===== src/rtl/multibyte_addsub_seq_if.sv =====
// Host-side bus of the multi-byte add/sub sequencer: operation request in, wide result out.
// Handshake: start is taken at any rising edge where busy=0 (idle or done); done is a
// one-cycle result strobe with no backpressure, and q/cout/zero hold until the next accepted start.
interface multibyte_addsub_seq_if #(
    parameter int NBYTES = 4
);
    localparam int W = 8 * NBYTES;

    logic         start;
    logic [W-1:0] a;
    logic [W-1:0] b;
    logic         isSub;
    logic         isCarry;
    logic         cin;
    logic         busy;
    logic         done;
    logic [W-1:0] q;
    logic         cout;
    logic         zero;

    modport master (
        output start, a, b, isSub, isCarry, cin,
        input  busy, done, q, cout, zero
    );

    modport slave (
        input  start, a, b, isSub, isCarry, cin,
        output busy, done, q, cout, zero
    );
endinterface


===== src/rtl/multibyte_addsub_seq.sv =====
// Sequences an NBYTES-wide add/subtract through an external 8-bit addsub stage,
// one byte per cycle LSB first, chaining carry and assembling result, carry and zero flag.
module multibyte_addsub_seq #(
    parameter int NBYTES = 4
) (
    input  logic                        clk,
    input  logic                        rst_n,
    multibyte_addsub_seq_if.slave       bus,
    output logic [7:0]                  aluA,
    output logic [7:0]                  aluB,
    output logic                        aluSub,
    output logic                        aluCarry,
    output logic                        aluCin,
    input  logic [7:0]                  aluQ,
    input  logic                        aluCout,
    output logic [1:0]                  dbg_state
);
    localparam int W  = 8 * NBYTES;
    localparam int IW = (NBYTES > 1) ? $clog2(NBYTES) : 1;
    localparam logic [IW-1:0] LAST = IW'(NBYTES - 1);

    typedef enum logic [1:0] {IDLE = 2'd0, RUN = 2'd1, DONE = 2'd2} state_t;

    state_t        state, state_nxt;
    logic [IW-1:0] idx;
    logic [W-1:0]  a_r, b_r, q_r, q_nxt;
    logic          sub_r, carry_r, cin_r, chain, cout_r, zero_r;
    logic          accept, last;

    assign accept = bus.start && ((state == IDLE) || (state == DONE));
    assign last   = (state == RUN) && (idx == LAST);

    always_ff @(posedge clk or negedge rst_n) begin
        if (!rst_n) state <= IDLE;
        else        state <= state_nxt;
    end

    always_comb begin
        state_nxt = state;
        case (state)
            IDLE:    if (bus.start) state_nxt = RUN;
            RUN:     if (idx == LAST) state_nxt = DONE;
            DONE:    state_nxt = bus.start ? RUN : IDLE;
            default: state_nxt = IDLE;
        endcase
    end

    // Result with the current slice replaced by the ALU output; the zero flag looks at this.
    always_comb begin
        q_nxt = q_r;
        q_nxt[{idx, 3'b000} +: 8] = aluQ;
    end

    // idx and chain freeze on the final slice so the ALU drive holds its last value afterwards.
    always_ff @(posedge clk or negedge rst_n) begin
        if (!rst_n) begin
            idx     <= '0;
            a_r     <= '0;
            b_r     <= '0;
            sub_r   <= 1'b0;
            carry_r <= 1'b0;
            cin_r   <= 1'b0;
            chain   <= 1'b0;
            q_r     <= '0;
            cout_r  <= 1'b0;
            zero_r  <= 1'b0;
        end else if (accept) begin
            idx     <= '0;
            a_r     <= bus.a;
            b_r     <= bus.b;
            sub_r   <= bus.isSub;
            carry_r <= bus.isCarry;
            cin_r   <= bus.cin;
        end else if (state == RUN) begin
            q_r <= q_nxt;
            if (last) begin
                cout_r <= aluCout;
                zero_r <= (q_nxt == '0);
            end else begin
                chain <= aluCout;
                idx   <= idx + 1'b1;
            end
        end
    end

    assign aluA      = a_r[{idx, 3'b000} +: 8];
    assign aluB      = b_r[{idx, 3'b000} +: 8];
    assign aluSub    = sub_r;
    assign aluCarry  = (idx == '0) ? carry_r : 1'b1;
    assign aluCin    = (idx == '0) ? cin_r : chain;

    assign bus.busy  = (state == RUN);
    assign bus.done  = (state == DONE);
    assign bus.q     = q_r;
    assign bus.cout  = cout_r;
    assign bus.zero  = zero_r;
    assign dbg_state = state;
endmodule


===== src/flat_wrapper.sv =====
// flat-port wrapper written by rule: the top's interface ports become plain ports
module multibyte_addsub_seq_flat 
#(
    parameter int NBYTES = 4
)
  (clk, rst_n, aluA, aluB, aluSub, aluCarry, aluCin, aluQ, aluCout, dbg_state, bus_start, bus_a, bus_b, bus_isSub, bus_isCarry, bus_cin, bus_busy, bus_done, bus_q, bus_cout, bus_zero);
  multibyte_addsub_seq_if #(.NBYTES(NBYTES)) bus_i ();
  input  logic clk;
  input  logic rst_n;
  output logic [7:0] aluA;
  output logic [7:0] aluB;
  output logic aluSub;
  output logic aluCarry;
  output logic aluCin;
  input  logic [7:0] aluQ;
  input  logic aluCout;
  output logic [1:0] dbg_state;
  input wire logic [$bits(bus_i.start)-1:0] bus_start;
  input wire logic [$bits(bus_i.a)-1:0] bus_a;
  input wire logic [$bits(bus_i.b)-1:0] bus_b;
  input wire logic [$bits(bus_i.isSub)-1:0] bus_isSub;
  input wire logic [$bits(bus_i.isCarry)-1:0] bus_isCarry;
  input wire logic [$bits(bus_i.cin)-1:0] bus_cin;
  output wire logic [$bits(bus_i.busy)-1:0] bus_busy;
  output wire logic [$bits(bus_i.done)-1:0] bus_done;
  output wire logic [$bits(bus_i.q)-1:0] bus_q;
  output wire logic [$bits(bus_i.cout)-1:0] bus_cout;
  output wire logic [$bits(bus_i.zero)-1:0] bus_zero;
  assign bus_i.start = bus_start;
  assign bus_i.a = bus_a;
  assign bus_i.b = bus_b;
  assign bus_i.isSub = bus_isSub;
  assign bus_i.isCarry = bus_isCarry;
  assign bus_i.cin = bus_cin;
  assign bus_busy = bus_i.busy;
  assign bus_done = bus_i.done;
  assign bus_q = bus_i.q;
  assign bus_cout = bus_i.cout;
  assign bus_zero = bus_i.zero;
  multibyte_addsub_seq #(.NBYTES(NBYTES)) u_core (.clk(clk), .rst_n(rst_n), .bus(bus_i), .aluA(aluA), .aluB(aluB), .aluSub(aluSub), .aluCarry(aluCarry), .aluCin(aluCin), .aluQ(aluQ), .aluCout(aluCout), .dbg_state(dbg_state));
endmodule

===== config.mk =====
export PLATFORM = asap7
export DESIGN_NAME = multibyte_addsub_seq_flat
export DESIGN_NICKNAME = d
export VERILOG_FILES = /design/src/rtl/multibyte_addsub_seq_if.sv /design/src/rtl/multibyte_addsub_seq.sv /design/src/flat_wrapper.sv
export SDC_FILE = /design/constraint.sdc
export NUM_CORES = 1
export LEC_CHECK = 0
export ABC_AREA = 1
export BUFFER_PORTS_ARGS = -buffer_cell BUFx2_ASAP7_75t_R
export CAP_MARGIN = 15
export CORE_MARGIN = 1
export CORE_UTILIZATION = 56
export CORNER = WC
export DETAILED_ROUTE_END_ITERATION = 10
export PLACE_DENSITY = 0.92
export SETUP_SLACK_MARGIN = 40.0
export SLEW_MARGIN = 5
export SYNTH_ARGS = -nofsm -noshare
export SYNTH_HDL_FRONTEND = slang
export SYNTH_SLANG_ARGS = --single-unit
export TNS_END_PERCENT = 20

===== constraint.sdc =====
# times in ps, capacitances in fF
create_clock -name clk -period 520 [get_ports clk]
set_input_delay 104 -clock clk [delete_from_list [all_inputs] [get_ports clk]]
set_output_delay 104 -clock clk [all_outputs]
set_load 2 [all_outputs]

## After elaboration in Yosys (flattened, before gate mapping)

Index checks and enable logic that the tools add are counted.
W data, S select, Z words.

- Register bits after elaboration: 106
- Input bits: 79
- Output and inout port bits: 57
- Word-level logic and storage cells: 47

- Add/sub/neg operators: 2
- Equal/unequal tests: 6
- Shift operators: 4
- Multiplexer cells: 10
- Bitwise logic cells: 2
- Reductions and logical operators: 12

Operators with widths:

| cell | count |
|---|---|
| $shiftx A32 B6 Y8 | 2 |
| $bwmux W32 | 1 |
| $logic_not A32 Y1 | 1 |
| $shift A8 B7 Y32 const A | 1 |
| $shiftx A8 B7 Y32 | 1 |
| $mux W2 | 5 |
| $neg A5 Y7 | 1 |
| $pmux W2 S3 | 1 |
| $reduce_and A2 Y1 | 3 |
| $reduce_and A3 Y1 | 2 |
| $eq A2 B2 Y1 const B | 2 |
| $logic_not A2 Y1 | 2 |
| $ne A2 B1 Y1 const B | 2 |
| $mux W1 | 3 |
| $add A2 B1 Y2 const B | 1 |
| $eq A2 B1 Y1 const B | 1 |
| $logic_and A1 B1 Y1 | 2 |
| $ne A2 B2 Y1 const B | 1 |
| $not A1 Y1 | 2 |
| $reduce_bool A2 Y1 | 1 |
| $logic_or A1 B1 Y1 | 1 |

## Logic depth before layout (Yosys ltp)

Gate-level depths: netlist of run 1.

- Depth in word-level cells: 5
- Depth in mapped cells: 10

## Worst setup path after synthesis of run 1

No wires, ideal clock.

- Path type: flip-flop to output port
- From: register u_core.idx[0]
- To: output port aluA[1]
- Arrival: 316.9 ps
- Required time: 416.0 ps
- Path slack: 99.1 ps
- Stages on the path, launching flop included: 6
- Buffers on the path: 3
- Cell sequence: DFFASRHQNx1 > BUFx12f > AND2x4 > BUFx3 > BUFx2 > AO221x1

- Cells in the longest elaborated chain, start to end: 1

RTL lines:

| element | line | source |
|---|---|---|
| start: declaration | multibyte_addsub_seq.sv:25 | `logic [IW-1:0] idx;` |
| start signal: assignment | multibyte_addsub_seq.sv:81 | `idx <= idx + 1'b1;` |
| $shiftx A32 B6 Y8 | multibyte_addsub_seq.sv:86 | `assign aluA = a_r[{idx, 3'b000} +: 8];` |
| end: declaration | flat_wrapper.sv:10 | `output logic [7:0] aluA;` |

No other way between the ends.

## Final worst setup path of run 1

- From: register u_core.idx[1]
- To: output port aluA[2]

Same word-level chain as after synthesis.

==> results.md, run 1 <==
* First-pass GRT wire length at ~2.9 mm
* Yosys reg bits at 106
* I/O Buffers at 135
* WP data arrival at approximately 420 ps
* Hold Path Class: in2reg
* Mean routed wirelength per cell at 2.00 um
* Worst vdd rail ir drop at around 3000 uV
* Final setup fails at 1
* F_max at 1.92 GHz
* Drt first pass iters at 4
* Initial drt markers at 219
* Final setup margin at -0.0883 ps
* Minimum clock period at 520 ps
* TNS Setup at -0.0883 ps
* Required @ worst endpoint at a little over 400 ps
* Placed wire-length estimate at 1.26 mm
* Multi-input logic area at 32.9 um2
* Max-slew violations at 0
* CP max FO at 7
* Post-Syn Area per Cell at 0.138 um2
* Max_slew headroom at 0.146
* Power Density at between 10000 and 15000 nW/um2
* Sequential area share after synthesis at 0.486
* GRT Total Usage at 0.115
* Hold slack final at 30.6 ps
* Die X-Extent at between 10 and 15 um
* Placed cell area at 95.9 um2
* Nature of the critical path startpoint: flip-flop
* Pleak at 865 nW
* Cell Chain, Critical Path: BUFx6f > AND2x6 > AO22x1 > AO221x1 > BUFx3
* Violations in the final reports: setup timing
* # DRC at 0
* Reg2reg path depth at 10
* Hold Vio Cnt, Final at 0
* Share of layout cells above drive strength 1 at 0.249
* Slowest stage delay, CP at 107 ps
* Grt total ovfl at 0
* Final Skew at between 7 and 8 ps
* Initial core utilization at 0.575
* Worst R2R End: u_core.bus.zero
* Clock-pin transition on the worst setup and hold timing paths at 45 ps
* Final net count at 904
* Reg area at between 40 and 50 um2
* Vias in the first global route at 5839
* Core Box Area at 144 um2
* CP max stage cell: DFFASRHQNx1
* CP bufs+invs at 2
* Via count at 6225
* RSZ-0062 raised after global routing: yes
* Cell family with most CP delay: flip-flops
* Endpoint class of the critical path: primary output
* Root Driver: BUFx4
* RR Startpoint: u_core.idx[0]
* Synth Warn # at 1
* Post-synthesis cell type count at 27
* Worst hold path depth at 2
* Area Overhead vs Synth at 21.0%
* Final Core Density at 0.696
* Die area at 200 um2
* Clock latency on the worst-skew pair at just under 100 ps
* Gate Count Post-Synth at 599
* CTS tree: done
* Final period util at 1.00
* Status: complete, but fails checks
* I/O pins at 136
* Num rows at 44
* WS Path Type: reg2out
* Clock Tree Buf Depth at 2
* Clock sinks at between 100 and 150
* Post-route cell area at 100 um2
* FILL cells at 705
* WHS Endpoint: u_core.carry_r
* Critical path depth in cells at 5
* RD Place Congestion at 0.554
* R2r setup slk at 40 ps
* Die Height at 14.1 um
* Largest net degree at the start of global routing at 67
* Antenna diode count at 0
* Vias per std cell at 6.78
* Min-Delay Startpoint: bus_isCarry
* # Max-Cap Violations at 0
* Inserted Clock Buffers at 9
* Total Wirelength at around 1.8 mm
* Slew @ Worst Pin at 273 ps
* H-tree lvl count at 3
* Mapped cell area at 82.6 um2
* Final ANT Viol Nets at 0
-- worst reg2reg max path: cells and delay by family, from the launching register on --
kind,cells,stage delay [ps]
AOI/OAI and AO/OA,2,50
and+or+nand+nor,5,142
DFF,1,101
buffers and inverters,3,164
-- metal layers --
| metal | up-vias | GRT usage | routed length (um) |
|---|---|---|---|
| M4 | 82 | 0.0338 | 277 |
| M3 | 581 | 0.236 | 897 |
| M2 | 3264 | 0.256 | 585 |
| M5 | 0 | 0.0374 | 74 |
| M1 | 2298 | - | - |
| M6 | 0 | 0 | 0 |
| M7 | - | 0 | 0 |
-- worst max path at each step --
stage,startpoint,to
6_report,u_core.idx[1],aluA[2]
5_1_grt,u_core.idx[1],aluA[0]
4_1_cts,u_core.idx[1],aluA[0]
3_5_place_dp,u_core.idx[0],u_core.bus.zero
3_3_place_gp,u_core.idx[0],u_core.bus.zero
2_1_floorplan,u_core.idx[0],aluA[1]
-- placed cells by master (no fill, tap or decap) --
| master | instances |
|---|---|
| OAI21x1 | 6 |
| NOR2x2 | 10 |
| BUFx4f | 1 |
| AO22x2 | 1 |
| AOI21x1 | 24 |
| DFFASRHQNx1 | 106 |
| BUFx8 | 2 |
| AND3x1 | 66 |
| TIEHIx1 | 106 |
| AO221x1 | 16 |
| INVx3 | 2 |
| AND2x6 | 2 |
| INVx6 | 2 |
| BUFx10 | 1 |
| AO21x1 | 86 |
| INVx8 | 2 |
| BUFx5 | 1 |
| OA21x2 | 3 |
| NAND3x1 | 5 |
| BUFx2 | 130 |
| NOR2x1 | 42 |
| BUFx3 | 23 |
| INVx4 | 2 |
| NAND2x2 | 6 |
| INVx1 | 115 |
| NOR3x1 | 2 |
| AO22x1 | 15 |
| BUFx4 | 10 |
| BUFx6f | 3 |
| AND2x2 | 4 |
| AO32x1 | 16 |
| NAND2x1 | 18 |
| INVx2 | 1 |
| OA211x2 | 1 |
-- registers in the layout, summed over array words and instances, names as in the netlist --
signal / count
u_core.dbg_state: 2
u_core.a_r: 32
u_core.idx: 2
u_core.bus.q: 32
u_core.bus.zero: 1
u_core.aluSub: 1
u_core.chain: 1
u_core.b_r: 32
u_core.carry_r: 1
u_core.cin_r: 1
u_core.bus.cout: 1
-- stage by stage --
step	setup slack, ps	instances	total power, W
global placement	41.8	885	0.000899
global route	-19.6	918	0.00109
floorplan	99.1	704	0.000824
finish	-0.0883	918	0.00105
CTS	-3.11	918	0.00105
detailed placement	33.1	885	0.000907
-- cell families (layout without fill, tap and decap cells) --
group                  count (synthesis)  count (layout)  share of synthesized area
buffers and inverters                175             295                      0.127
AND/OR/NAND/NOR                      149             155                      0.172
AO/OA/AOI/OAI                        168             168                      0.215
other                                  1             106                   0.000529
flip-flops                           106             106                      0.486
-- area by class of cell --
cell class              count  share of cell area
inverters                 120              0.0554
clock buffers              12              0.0147
well taps                  88              0.0257
repair buffers            159               0.123
tie cells                 106              0.0464
multi-input cells         323               0.329
flip-flops and latches    106               0.402
clock inverters             4             0.00394
-- synth_stat cells (all sizes together) --
cell type,count,share of area
DFFASRHQN,106,0.49
TIEHI,1,0.00053
NAND2,24,0.030
OA21,3,0.0037
NOR2,47,0.053
AOI21,24,0.034
AO22,16,0.025
NAND3,5,0.0097
OA211,1,0.0014
INV,120,0.067
OAI21,6,0.0085
AO21,86,0.091
NOR3,2,0.0039
AND3,66,0.070
AO32,16,0.023
BUF,55,0.060
AND2,5,0.0060
AO221,16,0.028
-- what timing repair did --
item,in CTS,in global routing
endpoints found under the hold margin,0,0
setup endpoints to repair,21,21
hold buffers,0,0
gates cloned,6,0
gates resized for setup,27,2
pin swaps,10,4
setup buffers,11,0
-- where the power goes --
group	switching [W]	internal, W	total, W
clock network	0.0000621	0.0000447	0.000107
logic	0.000333	0.000257	0.000590
registers	0.0000394	0.000317	0.000357
Power figures use the tool's default switching activity.
==> inputs of run 2 (changes only) <==
REMOVE_ABC_BUFFERS = 1   (was unset)
==> results.md, run 2 (synthesis gave the netlist of run 1 again) <==
* Core Box Area at 144 um2 (unchanged)
* Switch share at 0.409 (was 0.412)
* Minimum clock period at 531 ps (was 520 ps)
* Vias in the first global route at 5858 (was 5839)
* Antenna diode count at 0 (unchanged)
* Num rows at 44 (unchanged)
* Max_slew headroom at 0.210 (was 0.146)
* CP max FO at 7 (unchanged)
* Final net count at 906 (was 904)
* Final Skew at 6.38 ps (was 7.05 ps)
* Inserted Clock Buffers at 9 (unchanged)
* Commonest cells after routing, fill and taps aside: 146 x BUFx2, 115 x INVx1, 106 x DFFASRHQNx1, 106 x TIEHIx1, 86 x AO21x1 (was 130 x BUFx2, 115 x INVx1, 106 x DFFASRHQNx1, 106 x TIEHIx1, 86 x AO21x1)
* Grt total ovfl at 0 (unchanged)
* Grt M2 use at 0.259 (was 0.256)
* Final Core Density at 0.695 (was 0.696)
* Final setup margin at -11.1 ps (was -0.0883 ps)
* Max-slew violations at 0 (unchanged)
* Power Density at 10500 nW/um2 (about the same)
* WP data arrival at 427 ps (was 416 ps)
* Clock latency on the worst-skew pair at 96 ps (was 97 ps)
* Die X-Extent at 14.1 um (unchanged)
* # Max-Cap Violations at 0 (unchanged)
* Final ANT Viol Nets at 0 (unchanged)
* Mean routed wirelength per cell at 1.98 um (was 2.00 um)
* M3 Usage GRT at 0.226 (was 0.236)
* Required @ worst endpoint at 416 ps (about the same)
* Busiest grt layer: M2 (unchanged)
* Clk pwr share at 0.099 (was 0.101)
* Placed wire-length estimate at 1.27 mm (was 1.26 mm)
* Hold Vio Cnt, Final at 0 (unchanged)
* Violations in the final reports: setup timing (unchanged)
* M4 global-route usage at 0.0435 (was 0.0338)
* Dpl ws at 51.8 ps (was 33.1 ps)
* Clock-pin transition on the worst setup and hold timing paths at 44 ps (was 45 ps)
* Initial drt markers at 221 (was 219)
* Placed cell area at 96.0 um2 (was 95.9 um2)
* Vias per std cell at 6.93 (was 6.78)
* Final period util at 1.02 (was 1.00)
* Clock sinks at 106 (unchanged)
* Die Height at 14.1 um (unchanged)
* First-pass GRT wire length at 2.88 mm (was 2.89 mm)
* Area Overhead vs Synth at 20.8% (was 21.0%)
* Initial core utilization at 0.575 (unchanged)
* WS Path Type: reg2out (unchanged)
* I/O pins at 136 (unchanged)
* Die area at 200 um2 (unchanged)
* Hold Path Class: in2async (was in2reg)
* RSZ-0062 raised after global routing: yes (unchanged)
* # DRC at 0 (unchanged)
* Nature of the critical path startpoint: flip-flop (unchanged)
* Gate power share at 0.559 (was 0.560)
* Slew @ Worst Pin at 253 ps (was 273 ps)
* H-tree lvl count at 3 (unchanged)
* Final setup fails at 16 (was 1)
* Status: complete, but fails checks (unchanged)
* CTS tree: done (unchanged)
* Total Wirelength at 1.82 mm (was 1.84 mm)
* Share of layout cells above drive strength 1 at 0.250 (was 0.249)
* RD Place Congestion at 0.554 (about the same)
* Pleak at 859 nW (was 865 nW)
* Root Driver: BUFx4 (unchanged)
* Clock Tree Buf Depth at 2 (unchanged)
* Largest net degree at the start of global routing at 67 (unchanged)
* Part of the power in registers at 0.342 (was 0.339)
* Endpoint class of the critical path: primary output (unchanged)
* Drt first pass iters at 4 (unchanged)
* Post-route cell area at 99.8 um2 (was 100 um2)
* I/O Buffers at 135 (unchanged)
* Commonest non-fill, non-tap cell in the layout: BUFx2 (unchanged)
* Internal power at 0.000619 W (about the same)
* GRT Total Usage at 0.114 (was 0.115)
* FILL cells at 743 (was 705)
* Worst vdd rail ir drop at 3280 uV (was 3020 uV)
* Sw Pwr at 0.000430 W (was 0.000434 W)
* Via count at 6367 (was 6225)
* F_max at 1.88 GHz (was 1.92 GHz)
-- run 2: cell types whose count changed in the layout (fill, tap and decap cells not counted), moves of 2 or more --
| cell | delta |
|---|---|
| NOR2x2 | -2 |
| BUFx10 | +2 |
| BUFx3 | -11 |
| BUFx2 | +16 |
| INVx6 | -2 |
-- run 2: power groups by stage --
stage                     clock network [W]  logic, W  registers (W)
after floorplan                           0  0.000383       0.000387
after detailed placement                  0  0.000544       0.000365
after global routing               0.000110  0.000615       0.000364
final                              0.000104  0.000587       0.000359
after CTS                          0.000104  0.000586       0.000359
after global placement                    0  0.000538       0.000363
-- run 2: critical path, cell delays in order, from the launching register on --
cell,delay [ps]
DFFASRHQNx1,112
BUFx6f,49
AND2x6,46
AO22x2,41
AO221x1,48
BUFx3,32
-- run 2: through the flow --
step / instances / hold WS [ps] / setup TNS [ps] / power, W
after CTS: 919 / 15.3 / -93.1 / 0.00105
after floorplan: 649 / 75.8 / -24569 / 0.000770
after detailed placement: 885 / 101 / 0 / 0.000909
after global routing: 919 / 13.1 / -388 / 0.00109
after global placement: 885 / 101 / 0 / 0.000901
final: 919 / 15.3 / -84.2 / 0.00105
-- run 2: metal layers --
metal / up-vias / wire length (um)
M1: 2300 / -
M2: 3389 / 585
M3: 609 / 877
M4: 69 / 291
M5: 0 / 63
M6: 0 / 0
M7: - / 0
-- run 2: final timing paths --
kind | startpoint | to | slack (ps) | cells after the start
worst max-delay path | u_core.idx[1] | aluA[2] | -11 | 5
worst min-delay path | rst_n | u_core.bus.q[18] | 15 | 1
worst max register to register | u_core.idx[0] | u_core.bus.zero | 68 | 10
worst min register to register | u_core.a_r[29] | u_core.a_r[29] | 102 | 2
max in group asynchronous | rst_n | u_core.a_r[1] | 352 | 2
min in group clk | bus_isCarry | u_core.carry_r | 34 | 2
-- run 2: repair_timing --
action,4_1_cts,5_1_grt
setup buffers,14,0
hold buffers,0,0
setup endpoints to repair,19,19
gates resized for setup,20,1
pin swaps,7,4
cloned,5,0
-- run 2: cell type report --
type	count	area, um2	share of cell area
Timing Repair Buffer	162	12.4	0.124
Clock inverter	1	0.0729	0.000730
Tie cell	106	4.64	0.0465
Inverter	120	5.58	0.0559
Clock buffer	14	1.65	0.0165
Tap cell	88	2.57	0.0257
Sequential cell	106	40.2	0.403
Multi-Input combinational cell	322	32.7	0.328
==> inputs of run 3 (changes only) <==
SKIP_CTS_REPAIR_TIMING = 1   (was unset)
==> results.md, run 3 (synthesis gave the netlist of run 1 again) <==
* Clk pwr share at 0.096 (was 0.099)
* Violations in the final reports: setup timing (unchanged)
* Hold Vio Cnt, Final at 0 (unchanged)
* Commonest cells after routing, fill and taps aside: 150 x BUFx2, 115 x INVx1, 106 x DFFASRHQNx1, 106 x TIEHIx1, 86 x AO21x1 (was 146 x BUFx2, 115 x INVx1, 106 x DFFASRHQNx1, 106 x TIEHIx1, 86 x AO21x1)
* Endpoint class of the critical path: primary output (unchanged)
* F_max at 1.84 GHz (was 1.88 GHz)
* Final setup fails at 18 (was 16)
* Vias in the first global route at 5750 (was 5858)
* Max-slew violations at 0 (unchanged)
* Internal power at 0.000640 W (was 0.000619 W)
* GRT Total Usage at 0.109 (was 0.114)
* Status: complete, but fails checks (unchanged)
* RSZ-0062 raised after global routing: yes (unchanged)
* Non-filler cells, final at 936 (was 919)
* Num rows at 44 (unchanged)
* Clock sinks at 106 (unchanged)
* R2r setup slk at 57 ps (was 68 ps)
* I/O Buffers at 135 (unchanged)
* H-tree lvl count at 3 (unchanged)
* Share of layout cells above drive strength 1 at 0.265 (was 0.250)
* Inserted Clock Buffers at 9 (unchanged)
* First-pass GRT wire length at 2.76 mm (was 2.88 mm)
* Initial core utilization at 0.575 (unchanged)
* Drt first pass iters at 4 (unchanged)
* Vias per std cell at 6.85 (was 6.93)
* Minimum clock period at 544 ps (was 531 ps)
* Hold slack final at 16.3 ps (was 15.3 ps)
* Reg2reg path depth at 9 (was 10)
* M3 WL at 920 um (was 877 um)
* Hold Path Class: in2async (unchanged)
* Mean routed wirelength per cell at 2.02 um (was 1.98 um)
* Final Skew at 7.05 ps (was 6.38 ps)
* Final Core Density at 0.706 (was 0.695)
* CTS tree: done (unchanged)
* WP data arrival at 440 ps (was 427 ps)
* Dpl ws at 51.8 ps (unchanged)
* Final setup margin at -24.4 ps (was -11.1 ps)
* Root Driver: BUFx4 (unchanged)
* Core Box Area at 144 um2 (unchanged)
* # DRC at 0 (unchanged)
* Total Wirelength at 1.89 mm (was 1.82 mm)
* Power Density at 10600 nW/um2 (was 10500 nW/um2)
* Gate power share at 0.571 (was 0.559)
* Part of the power in registers at 0.333 (was 0.342)
* M4 routed WL at 308 um (was 291 um)
* Area Overhead vs Synth at 22.9% (was 20.8%)
* Largest net degree at the start of global routing at 67 (unchanged)
* Required @ worst endpoint at 416 ps (about the same)
* Slew @ Worst Pin at 250 ps (was 253 ps)
* I/O pins at 136 (unchanged)
* Clock-pin transition on the worst setup and hold timing paths at 44 ps (about the same)
* M2 WL at 596 um (was 585 um)
* Initial drt markers at 265 (was 221)
* RD Place Congestion at 0.554 (unchanged)
* # Max-Cap Violations at 0 (unchanged)
* Final ANT Viol Nets at 0 (unchanged)
* Worst R2R End: u_core.bus.zero (unchanged)
* Commonest non-fill, non-tap cell in the layout: BUFx2 (unchanged)
* Clock Tree Buf Depth at 2 (unchanged)
* Antenna diode count at 0 (unchanged)
* RR Startpoint: u_core.idx[1] (was u_core.idx[0])
* Via count at 6413 (was 6367)
* Nature of the critical path startpoint: flip-flop (unchanged)
* TNS Setup at -275 ps (was -84.2 ps)
* Die Height at 14.1 um (unchanged)
* Placed Cells at 885 (unchanged)
* Final net count at 923 (was 906)
* Switch share at 0.407 (was 0.409)
* Grt total ovfl at 0 (unchanged)
* Final period util at 1.05 (was 1.02)
* Max_slew headroom at 0.219 (was 0.210)
* Pleak at 887 nW (was 859 nW)
* Die area at 200 um2 (unchanged)
* Placed wire-length estimate at 1.27 mm (unchanged)
* Worst vdd rail ir drop at 3670 uV (was 3280 uV)
* Sw Pwr at 0.000440 W (was 0.000430 W)
* Die X-Extent at 14.1 um (unchanged)
* WS Path Type: reg2out (unchanged)
* Clock latency on the worst-skew pair at 97 ps (was 96 ps)
* CP max FO at 5 (was 7)
-- run 3: cell count changes in the layout (fill, tap and decap cells not counted) --
cell | before | now
AND2x4 | 1 | 2
BUFx4f | 0 | 1
BUFx2 | 146 | 150
NOR2x2 | 8 | 9
BUFx6f | 3 | 5
BUFx3 | 12 | 20
-- run 3: power groups by stage --
| stage | clock network, W | logic, W | registers, W |
|---|---|---|---|
| floorplan | 0 | 0.000383 | 0.000387 |
| global placement | 0 | 0.000538 | 0.000363 |
| detailed placement | 0 | 0.000544 | 0.000365 |
| CTS | 0.000104 | 0.000546 | 0.000359 |
| global route | 0.000110 | 0.000646 | 0.000365 |
| finish | 0.000104 | 0.000617 | 0.000360 |
-- run 3: metrics by stage --
step | total power (W) | area [um2]
after floorplan | 0.000770 | 82.3
final | 0.00108 | 102
after global routing | 0.00112 | 102
after CTS | 0.00101 | 97.7
after detailed placement | 0.000909 | 96.0
after global placement | 0.000901 | 96.0
-- run 3: area by class of cell --
class / instances / area (um2)
clock buffers: 14 / 1.65
clock inverters: 1 / 0.0729
fillers: 721 / 42.2
inverters: 120 / 5.58
multi-input cells: 324 / 33.0
flip-flops and latches: 106 / 40.2
well taps: 88 / 2.57
tie cells: 106 / 4.64
repair buffers: 177 / 13.8
-- run 3: critical path, stage by stage, from the launching register on --
cell         delay [ps]
DFFASRHQNx1         127
BUFx6f               51
AND2x6               41
AO22x2               41
AO221x1              48
BUFx3                32
-- run 3: worst max-delay path by stage --
stage | from | to | cells past startpoint
2_1_floorplan | u_core.dbg_state[0] | u_core.idx[0] | 3
3_3_place_gp | u_core.idx[0] | aluB[1] | 6
3_5_place_dp | u_core.idx[0] | aluB[4] | 6
4_1_cts | u_core.idx[0] | aluB[4] | 6
5_1_grt | u_core.idx[1] | aluA[6] | 5
6_report | u_core.idx[1] | aluA[2] | 5
-- run 3: per-layer routing --
metal,track usage,vias to the layer above,part of all wire
M7,0,-,0
M6,0,0,0
M5,0.0343,0,0.032
M4,0.0449,72,0.16
M3,0.212,580,0.49
M2,0.245,3425,0.32
M1,-,2336,-
